--- config.mk ---
export PLATFORM = ihp-sg13g2
export DESIGN_NAME = imm_encoder
export DESIGN_NICKNAME = d
export VERILOG_FILES = /design/src/rtl/imm_encoder.sv
export SDC_FILE = /design/constraint.sdc
export NUM_CORES = 1
export LEC_CHECK = 0
export ABC_AREA = 1
export BUFFER_PORTS_ARGS = -buffer_cell sg13g2_buf_2
export CAP_MARGIN = 20
export CORE_AREA = 18 18 135 127
export DETAILED_ROUTE_END_ITERATION = 16
export DIE_AREA = 0 0 153 145
export GPL_ROUTABILITY_DRIVEN = 0
export GPL_TIMING_DRIVEN = 0
export PLACE_DENSITY = 0.89
export SYNTH_ARGS = -nofsm -noshare
export SYNTH_HDL_FRONTEND = slang
export SYNTH_SLANG_ARGS = --single-unit
--- constraint.sdc ---
create_clock -name clk -period 1.95 [get_ports clk]
set_clock_uncertainty 0.1 [all_clocks]
set_input_delay 0.2925 -clock clk [delete_from_list [all_inputs] [get_ports clk]]
set_output_delay 0.2925 -clock clk [all_outputs]
set_load 0.1 [all_outputs]
--- src/rtl/imm_encoder.sv ---
// imm_encoder: finds the ARM rotated-immediate encoding of a 32-bit constant, one rotation per cycle.
// Define IMM_ENC_INVERT_EN to also search ~value (MVN/BIC form) after a failed first pass.
module imm_encoder (
    input  logic        clk,
    input  logic        reset,
    input  logic        in_valid,
    output logic        in_ready,
    input  logic [31:0] value,
    output logic        out_valid,
    input  logic        out_ready,
    output logic        found,
    output logic [3:0]  rot,
    output logic [7:0]  imm8,
    output logic [11:0] src2,
    output logic        inverted
);
    localparam logic [1:0] IDLE   = 2'd0;
    localparam logic [1:0] SEARCH = 2'd1;
    localparam logic [1:0] DONE   = 2'd2;

    logic [1:0]  state_q, state_d;
    logic [31:0] value_q, value_d;
    logic [3:0]  r_q, r_d, rot_q, rot_d;
    logic [7:0]  imm8_q, imm8_d;
    logic        found_q, found_d;
    logic [31:0] operand;
    logic [63:0] dbl;
    logic [31:0] cand;
    logic        hit;

`ifdef IMM_ENC_INVERT_EN
    logic pass_q, pass_d, inv_q, inv_d;
    assign operand  = pass_q ? ~value_q : value_q;
    assign inverted = inv_q;
`else
    assign operand  = value_q;
    assign inverted = 1'b0;
`endif

    // Upper half of the doubled word shifted left is ROL(operand, 2*r), safe at r=0.
    assign dbl  = {operand, operand} << {r_q, 1'b0};
    assign cand = dbl[63:32];
    assign hit  = cand[31:8] == 24'd0;

    assign in_ready  = state_q == IDLE;
    assign out_valid = state_q == DONE;
    assign found     = found_q;
    assign rot       = rot_q;
    assign imm8      = imm8_q;
    assign src2      = {rot_q, imm8_q};

    always_comb begin
        state_d = state_q;
        value_d = value_q;
        r_d     = r_q;
        rot_d   = rot_q;
        imm8_d  = imm8_q;
        found_d = found_q;
`ifdef IMM_ENC_INVERT_EN
        pass_d  = pass_q;
        inv_d   = inv_q;
`endif
        if (state_q == IDLE && in_valid) begin
            value_d = value;
            r_d     = 4'd0;
`ifdef IMM_ENC_INVERT_EN
            pass_d  = 1'b0;
`endif
            state_d = SEARCH;
        end else if (state_q == SEARCH) begin
            if (hit) begin
                found_d = 1'b1;
                rot_d   = r_q;
                imm8_d  = cand[7:0];
`ifdef IMM_ENC_INVERT_EN
                inv_d   = pass_q;
`endif
                state_d = DONE;
            end else if (r_q != 4'd15) begin
                r_d = r_q + 4'd1;
`ifdef IMM_ENC_INVERT_EN
            end else if (!pass_q) begin
                pass_d = 1'b1;
                r_d    = 4'd0;
`endif
            end else begin
                found_d = 1'b0;
                rot_d   = 4'd0;
                imm8_d  = 8'd0;
`ifdef IMM_ENC_INVERT_EN
                inv_d   = 1'b0;
`endif
                state_d = DONE;
            end
        end else if (state_q == DONE && out_ready) begin
            state_d = IDLE;
        end
    end

    always_ff @(posedge clk) begin
        if (reset) begin
            state_q <= IDLE;
            value_q <= 32'd0;
            r_q     <= 4'd0;
            rot_q   <= 4'd0;
            imm8_q  <= 8'd0;
            found_q <= 1'b0;
`ifdef IMM_ENC_INVERT_EN
            pass_q  <= 1'b0;
            inv_q   <= 1'b0;
`endif
        end else begin
            state_q <= state_d;
            value_q <= value_d;
            r_q     <= r_d;
            rot_q   <= rot_d;
            imm8_q  <= imm8_d;
            found_q <= found_d;
`ifdef IMM_ENC_INVERT_EN
            pass_q  <= pass_d;
            inv_q   <= inv_d;
`endif
        end
    end
endmodule

--- ihp-sg13g2_excerpts/config.mk ---
# Some lines of ihp-sg13g2/config.mk
# The design's config.mk overrides what is set with ?=.
export DONT_USE_CELLS += \
sg13g2_lgcp_1 \
sg13g2_sighold \
sg13g2_slgcp_1 \
sg13g2_dfrbp_2
export IO_PLACER_V ?= Metal2
export IO_PLACER_H ?= Metal3
export CORE_MARGIN ?= 17.5
export PLACE_DENSITY ?= 0.65
export MIN_ROUTING_LAYER    ?= Metal2
export MAX_ROUTING_LAYER    ?= Metal5
--- ihp-sg13g2_excerpts/tech.lef ---
# Some lines of ihp-sg13g2/lef/sg13g2_tech.lef
LAYER Metal2
  TYPE ROUTING ;
  DIRECTION VERTICAL ;
  PITCH 0.48 ;
  WIDTH 0.20 ;
END Metal2
LAYER Metal3
  TYPE ROUTING ;
  DIRECTION HORIZONTAL ;
  PITCH 0.42 ;
  WIDTH 0.20 ;
END Metal3
LAYER Metal4
  TYPE ROUTING ;
  DIRECTION VERTICAL ;
  PITCH 0.48 ;
  WIDTH 0.20 ;
END Metal4
LAYER Metal5
  TYPE ROUTING ;
  DIRECTION HORIZONTAL ;
  PITCH 0.42 ;
  WIDTH 0.20 ;
END Metal5
# Some lines of ihp-sg13g2/lef/sg13g2_stdcell.lef
SITE CoreSite
  CLASS CORE ;
  SIZE 0.48 BY 3.78 ;
END CoreSite
--- ihp-sg13g2_excerpts/setRC.tcl ---
# Some lines of ihp-sg13g2/setRC.tcl
# kohm/um and pF/um, for estimates until the routed wires are extracted.
set_layer_rc -layer Metal2 -resistance 2.53519E-03 -capacitance 1.69121E-04
set_layer_rc -layer Metal3 -resistance 1.54329E-03 -capacitance 1.82832E-04
set_layer_rc -layer Metal4 -resistance 6.31424E-04 -capacitance 1.66454E-04
set_layer_rc -layer Metal5 -resistance 6.84051E-04 -capacitance 8.57431E-05
set_wire_rc -signal -resistance 2.07259E-03 -capacitance 1.73072E-04
set_wire_rc -clock -resistance 2.48603E-03 -capacitance 1.44812E-04
--- ihp-sg13g2_excerpts/cells.lib ---
/* An excerpt, not the whole library; the values are those that the flow read. Cells: for some kinds
   of gate, the type with the most total area after synthesis. Some cells of the worst setup path
   after synthesis are included. Delay tables are given for some arcs of that path, cut to the rows
   and columns near its slews and loads. Other cells, attributes and tables are omitted. */
/* ihp-sg13g2/lib/sg13g2_stdcell_typ_1p20V_25C.lib */
library (sg13g2_stdcell_typ_1p20V_25C) {
  delay_model : table_lookup;
  capacitive_load_unit (1,pf);
  leakage_power_unit : "1pW";
  time_unit : "1ns";
  voltage_unit : "1V";
  nom_temperature : 25;
  nom_voltage : 1.2;
  operating_conditions (sg13g2_stdcell_typ_1p20V_25C) {
    process : 1;
    temperature : 25;
    voltage : 1.2;
  }
  lu_table_template (TIMING_DELAY_7x7ds1) {
    variable_1 : input_net_transition;
    variable_2 : total_output_net_capacitance;
  }
  cell (sg13g2_a21oi_1) {
    area : 9.072;
    cell_leakage_power : 114.477;
    pin (Y) {
      direction : "output";
      function : "!((A1*A2)+B1)";
    }
    pin (A1) {
      direction : "input";
      capacitance : 0.00301392;
      rise_capacitance : 0.00298592;
      fall_capacitance : 0.00304192;
    }
    pin (A2) {
      direction : "input";
      capacitance : 0.00304949;
      rise_capacitance : 0.00309582;
      fall_capacitance : 0.00300316;
    }
    pin (B1) {
      direction : "input";
      capacitance : 0.00287829;
      rise_capacitance : 0.0029488;
      fall_capacitance : 0.00280779;
    }
  }
  cell (sg13g2_buf_1) {
    area : 7.2576;
    pin (X) {
      direction : "output";
      function : "A";
      timing () {
        related_pin : "A";
        timing_sense : positive_unate;
        timing_type : combinational;
        cell_fall (TIMING_DELAY_7x7ds1) {
          index_1 ("0.0186, 0.0966, 0.174");
          index_2 ("0.001, 0.0234, 0.039");
          values ( \
            "0.0526983, 0.107891, 0.142774", \
            "0.0854813, 0.142136, 0.177085", \
            "0.105421, 0.163464, 0.198522" \
          );
        }
      }
    }
    pin (A) {
      direction : "input";
      capacitance : 0.00226339;
      rise_capacitance : 0.00229273;
      fall_capacitance : 0.00223405;
    }
  }
  cell (sg13g2_dfrbpq_1) {
    area : 48.9888;
    cell_leakage_power : 510.516;
    pin (Q) {
      direction : "output";
      function : "IQ";
      timing () {
        related_pin : "CLK";
        timing_sense : non_unate;
        timing_type : rising_edge;
        cell_fall (TIMING_DELAY_7x7ds1) {
          index_1 ("0.0186, 0.0966");
          index_2 ("0.001, 0.0234");
          values ( \
            "0.154285, 0.209118", \
            "0.191894, 0.246853" \
          );
        }
      }
    }
    pin (CLK) {
      direction : "input";
      capacitance : 0.00276968;
      rise_capacitance : 0.00296935;
      fall_capacitance : 0.00253673;
    }
    pin (D) {
      direction : "input";
      capacitance : 0.00141962;
      rise_capacitance : 0.00140953;
      fall_capacitance : 0.00142972;
    }
    pin (RESET_B) {
      direction : "input";
      capacitance : 0.00508666;
      rise_capacitance : 0.00509659;
      fall_capacitance : 0.00507838;
    }
    ff (IQ,IQN) {
      clear : "RESET_B'";
      clocked_on : "CLK";
      next_state : "D";
    }
  }
  cell (sg13g2_nand2_1) {
    area : 7.2576;
    cell_leakage_power : 81.2456;
    pin (Y) {
      direction : "output";
      function : "!(A*B)";
      timing () {
        related_pin : "A";
        timing_sense : negative_unate;
        timing_type : combinational;
        cell_fall (TIMING_DELAY_7x7ds1) {
          index_1 ("0.3294, 0.6408, 1.263");
          index_2 ("0.001, 0.0234");
          values ( \
            "0.083334, 0.257155", \
            "0.108238, 0.339725", \
            "0.142924, 0.458353" \
          );
        }
      }
    }
    pin (A) {
      direction : "input";
      capacitance : 0.00288593;
      rise_capacitance : 0.00292764;
      fall_capacitance : 0.00284422;
    }
    pin (B) {
      direction : "input";
      capacitance : 0.00297812;
      rise_capacitance : 0.00309603;
      fall_capacitance : 0.0028602;
    }
  }
  cell (sg13g2_nor2_1) {
    area : 7.2576;
    pin (Y) {
      direction : "output";
      function : "!(A+B)";
      timing () {
        related_pin : "A";
        timing_sense : negative_unate;
        timing_type : combinational;
        cell_rise (TIMING_DELAY_7x7ds1) {
          index_1 ("0.0186, 0.0966, 0.174");
          index_2 ("0.039, 0.0648, 0.108");
          values ( \
            "0.262696, 0.410879, 0.65908", \
            "0.294121, 0.442904, 0.691418", \
            "0.322426, 0.471306, 0.720053" \
          );
        }
      }
    }
    pin (A) {
      direction : "input";
      capacitance : 0.00304068;
      rise_capacitance : 0.00301218;
      fall_capacitance : 0.00306918;
    }
    pin (B) {
      direction : "input";
      capacitance : 0.00291906;
      rise_capacitance : 0.00299277;
      fall_capacitance : 0.00284534;
    }
  }
  cell (sg13g2_o21ai_1) {
    area : 9.072;
    cell_leakage_power : 126.64;
    pin (Y) {
      direction : "output";
      function : "!((A1+A2)*B1)";
      timing () {
        related_pin : "A2";
        timing_sense : negative_unate;
        timing_type : combinational;
        cell_rise (TIMING_DELAY_7x7ds1) {
          index_1 ("0.0966, 0.174, 0.3294");
          index_2 ("0.001, 0.0234, 0.039");
          values ( \
            "0.0878974, 0.251992, 0.359716", \
            "0.108542, 0.286795, 0.394957", \
            "0.138326, 0.351492, 0.466028" \
          );
        }
      }
    }
    pin (A1) {
      direction : "input";
      capacitance : 0.00337155;
      rise_capacitance : 0.00346418;
      fall_capacitance : 0.00327892;
    }
    pin (A2) {
      direction : "input";
      capacitance : 0.0033406;
      rise_capacitance : 0.00352754;
      fall_capacitance : 0.00315366;
    }
    pin (B1) {
      direction : "input";
      capacitance : 0.00320963;
      rise_capacitance : 0.00329962;
      fall_capacitance : 0.00311964;
    }
  }
}
Word-level counts from Yosys, hierarchy flattened. Index checks and enable logic that the tools add are counted. W data, S select, Z words.

Logic and storage cells: 39. Input port bits: 36. Output and inout bits: 28. Flip-flop bits (word level): 51.

$add $sub $neg: 1. Shift-type cells: 1. Bitwise logic cells: 2. Multiplexer cells: 11. Equal/unequal tests: 6. Reduce and logical (&&, ||, !) cells: 11.

Operator list (number): $shl A64 B5 Y64 (1); $logic_not A24 Y1 (1); $mux W8 (2); $mux W2 (4); $mux W4 (2); $ne A4 B4 Y1 const B (2); $reduce_and A3 Y1 (2); $add A4 B1 Y4 const B (1); $reduce_and A2 Y1 (2); $mux W1 (3); $ne A3 B3 Y1 const B (1); $reduce_bool A3 Y1 (1); $eq A2 B1 Y1 const B (1); $eq A2 B2 Y1 const B (1); $logic_and A1 B1 Y1 (2); $logic_not A2 Y1 (1); $ne A2 B2 Y1 const B (1); $not A1 Y1 (2); $reduce_bool A2 Y1 (1); $reduce_or A2 Y1 (1).

Longest topological paths before layout.
Depth in word-level cells: 5. Depth in mapped cells: 18. Mapped depth without buffers: 15.

Least setup slack after synthesis. OpenSTA, ideal clock, no wires.

Kind: reg2reg. From: register state_q[0]. To: register value_q[15] (netlist: operand[15]). Period minus slack after synthesis: 1.713 ns. Stages on the path, launching flop included: 7. Setup time: 0.126 ns. Data required time: 1.724 ns. Setup slack: 0.237 ns. Data arrival time: 1.487 ns. Path buffers: 2. Path through: dfrbpq_1 nor2_1 nand2_1 buf_1 buf_1 o21ai_1 a21oi_1.

Word-level cells in the longest chain between the ends: 2.

RTL lines: start: declaration (RTL line 21) `logic [1:0] state_q, state_d;`; start signal: assignment (RTL line 113) `state_q <= state_d;`; $logic_not A2 Y1; named net in_ready (RTL line 7) `output logic in_ready,`; $logic_and A1 B1 Y1 (RTL line 63) `if (state_q == IDLE && in_valid) begin`; end signal: assignment (RTL line 114) `value_q <= value_d;`; end: declaration (RTL line 22) `logic [31:0] value_q, value_d;`.

The timed path passes the listed nets, and every way through them passes these cells. A chain may end at the register's enable or synchronous reset.

Worst setup path in the final report.
From: register r_q[0]. To: register rot_q[1] (netlist: rot[1]).

Word-level cells in the longest chain between the ends: 4. Elaborated cells on any way between the ends: 6. Classes of those cells: eq/ne: 2; shift: 1; mux: 1; reduce/logical: 2.

RTL lines: start: declaration (RTL line 23) `logic [3:0] r_q, r_d, rot_q, rot_d;`; start signal: assignment (RTL line 115) `r_q <= r_d;`; $shl A64 B5 Y64 (RTL line 41) `assign dbl = {operand, operand} << {r_q, 1'b0};`; $logic_not A24 Y1 (RTL line 43) `assign hit = cand[31:8] == 24'd0;`; $ne A2 B2 Y1 (no line); $reduce_and A3 Y1 (no line); end signal: assignment (RTL line 116) `rot_q <= rot_d;`; end: declaration (RTL line 23).

Parallel ways exist; a longest one is shown, timed or not.

The excerpt's cells in the synthesized netlist.
Cells by type: dfrbpq_1 (number 51, total area 2498.4 µm²); nand2_1 (number 166, total area 1204.8 µm²); o21ai_1 (number 44, total area 399.2 µm²); a21oi_1 (number 42, total area 381.0 µm²); buf_1 (number 29, total area 210.5 µm²); nor2_1 (number 20, total area 145.2 µm²); other types (19) (number 212, total area 2255.3 µm²); all cells (number 564, total area 7094.3 µm²).

Worst setup path after synthesis, arc by arc. OpenSTA, ideal clock, no wires.

Kind: reg2reg. Clock arrival at the launching flip-flop: 0.0000 ns.

Arc by arc: dfrbpq_1 (pins CLK to Q, transitions rise to fall, input slew 0.0000 ns, load 0.0143 pF, cell delay 0.1778 ns, output arrival 0.1778 ns); nor2_1 (pins A to Y, transitions fall to rise, input slew 0.0526 ns, load 0.1029 pF, cell delay 0.6440 ns, output arrival 0.8219 ns); nand2_1 (pins A to Y, transitions rise to fall, input slew 0.8458 ns, load 0.0073 pF, cell delay 0.1927 ns, output arrival 1.0146 ns); buf_1 (pins A to X, transitions fall to fall, input slew 0.1654 ns, load 0.0269 pF, cell delay 0.1691 ns, output arrival 1.1836 ns); buf_1 (pins A to X, transitions fall to fall, input slew 0.0919 ns, load 0.0315 pF, cell delay 0.1583 ns, output arrival 1.3419 ns); o21ai_1 (pins A2 to Y, transitions fall to rise, input slew 0.1045 ns, load 0.0030 pF, cell delay 0.1044 ns, output arrival 1.4463 ns); a21oi_1 (pins B1 to Y, transitions rise to fall, input slew 0.0783 ns, load 0.0014 pF, cell delay 0.0403 ns, output arrival 1.4866 ns).

Data arrival time: 1.4866 ns. Data required time: 1.7239 ns. Setup slack: 0.2373 ns.

==> results.json <==
{
  "cp-start-kind": "flip-flop",
  "finalCriticalPeriod_ns": 1.92,
  "critical_path_class": "flip-flop to flip-flop",
  "ir_drop_uv": 6340,
  "cts_max_level": 3,
  "ys_types": 25,
  "ys_ff_latch": 51,
  "layout_commonest_cell": "nand2_1",
  "fin_cells": 742,
  "drv_slew": 0,
  "pwr-share-clk": 0.171,
  "avgRoutedWirePerCell_um": 23.8,
  "hp-class": "primary input to flip-flop",
  "cts-root-buf": "buf_4",
  "grt.total_usage": 0.100,
  "vias": 4508,
  "initial_core_util": 0.575,
  "status": "complete, no violations",
  "tightest_slew_ns": 0.239,
  "switchingPower_uw": 593,
  "sw_frac_of_total": 0.242,
  "syn_area_per_cell_um2": 12.6,
  "max-clock-path-buffers": 2,
  "setup-violations-final": 0,
  "dieWidth_um": 153,
  "cp_data_arrival_time_ns": 1.94,
  "drt-vias-per-instance": 6.08,
  "drcViolationCount": 0,
  "yosys_warnings": 1,
  "drive_above_1_share": 0.284,
  "rows": 28,
  "area_growth_syn_to_layout_pct": 25.8,
  "hold_violations": 0,
  "drv_cap": 0,
  "pwr-share-seq": 0.617,
  "dp.cells": 709,
  "slew-limit-headroom": 0.905,
  "leakage_nw": 276,
  "synth_area_um2": 7090,
  "synth_cells": 564,
  "critPathMaxFanout": 8,
  "finalSetupTns_ns": 0,
  "ys_seq_area_frac": 0.352,
  "p_per_area_nw_per_um2": 275,
  "grt_pass1_vias": 4141,
  "worstPathRequired_ns": 1.96,
  "diodes": 0,
  "cts_buffers": 9,
  "tapCellCount": 0,
  "antenna_found_initial": 0,
  "grt_pass1_wl_um": 25800,
  "final_util": 0.723,
  "core_area_um2": 12300,
  "dr.pass1.iters": 5,
  "worst_setup_path_end_kind": "flip-flop",
  "clk_pin_slew_ns": 0.05,
  "cts.sinks": 51,
  "grt_start_max_net_pins": 9,
  "die_area_um2": 22200,
  "fin_nets": 775,
  "final_cell_mix": "nand2_1, nand2_2, buf_2",
  "p_int_mw": 1.86,
  "drv_fanout": 0,
  "drt_iter0_markers": 446,
  "cts_tree": "done",
  "routed_wl_um": 17700,
  "clock_latency_ns": 0.24,
  "fmax_mhz": 520,
  "hold_buffers": 0,
  "dp_hpwl_um": 13300,
  "gr-total-overflow": 0,
  "ant_nets": 0,
  "pin_count": 64,
  "numPortBuffers": 61,
  "comb_power_share": 0.212,
  "post-route-period-util": 0.987,
  "die_h_um": 145
}
critical path: stages (launching register included):
cell and delay, ns:
dfrbpq_2 0.22, buf_16 0.10, inv_16 0.04, buf_16 0.07, buf_8 0.09, nand2_2 0.04
nand3_1 0.15, nand2_2 0.08, nand2_2 0.07, nor2_2 0.07, nand3_1 0.12, a21oi_2 0.11
and2_2 0.14, buf_8 0.08, buf_8 0.07, nand4_1 0.18, a21oi_2 0.09
layout make-up:
cell class              count  area (um2)
tie cells                  52         377
repair buffers            116        1200
fillers                   588        3420
clock buffers               9         131
plain buffers              49         637
flip-flops and latches     51        2500
multi-input cells         421        3800
clock inverters             5        27.2
inverters                  39         245
what timing repair did:
action,4_1_cts,5_1_grt
gates resized for setup,36,44
pin swaps,7,26
setup endpoints to repair,19,19
setup buffers,14,9
sequential cells by signal, summed over array words and instances, names as in the netlist:
name     flops
found        1
state_q      2
operand     32
r_q          4
imm8         8
rot          4
Yosys cell counts:
library cell	instances	area [um2]
inv_16	1	34.5
tielo	1	7.26
buf_16	5	227
inv_2	2	14.5
buf_2	10	90.7
buf_1	29	210
inv_1	36	196
dfrbpq_1	51	2500
o21ai_1	44	399
a21oi_2	11	160
nand2b_1	1	9.07
xnor2_1	1	14.5
nor2_2	2	21.8
buf_8	4	94.3
xor2_1	1	14.5
and2_1	3	27.2
nor2b_1	2	18.1
tiehi	1	7.26
nand4_1	13	142
buf_4	3	43.5
nand2_1	166	1200
nand3_1	65	590
nor2_1	20	145
nand2_2	50	544
a21oi_1	42	381
cells by family (layout without fill, tap and decap cells):
family	count (synthesis)	count (layout)	share of synthesized area
AOI/OAI and AO/OA	97	97	0.132
xor gates and xnor gates	2	2	0.00409
buffers and inverters	90	218	0.128
DFF	51	51	0.352
other	2	52	0.00205
and+or+nand+nor	322	322	0.381
per-stage QoR:
step	power, mW	setup WS (ns)	cell area (um2)	hold WS, ns
floorplan	1.84	0.237	7460	0.176
global placement	1.93	0.129	8010	0.192
detailed placement	1.97	-0.777	8260	0.194
CTS	2.41	0.00262	8640	0.126
global route	2.55	-0.0918	8920	0.129
finish	2.45	0.0261	8920	0.140
layer usage:
layer | vias to the layer above | wire length (um) | GRT usage
Metal1 | 2160 | - | -
Metal2 | 2003 | 8900 | 0.260
Metal3 | 341 | 6960 | 0.148
Metal4 | 4 | 1760 | 0.00618
Metal5 | - | 40 | 0
power groups by stage:
stage	registers (mW)	clock network (mW)	logic, mW
after floorplan	1.52	0	0.318
after global placement	1.53	0	0.402
after detailed placement	1.53	0	0.440
after CTS	1.51	0.429	0.463
after global routing	1.52	0.469	0.560
final	1.51	0.421	0.519
worst paths after layout:
path / startpoint / to / slack (ns) / cells past startpoint
worst max-delay path: r_q[0] / rot[1] / 0.03 / 16
worst min register to register: operand[28] / operand[28] / 0.22 / 2
worst max register to register: r_q[0] / rot[1] / 0.03 / 16
worst min-delay path: reset / found / 0.14 / 2
No activity file was read; power rests on OpenSTA's default activity.
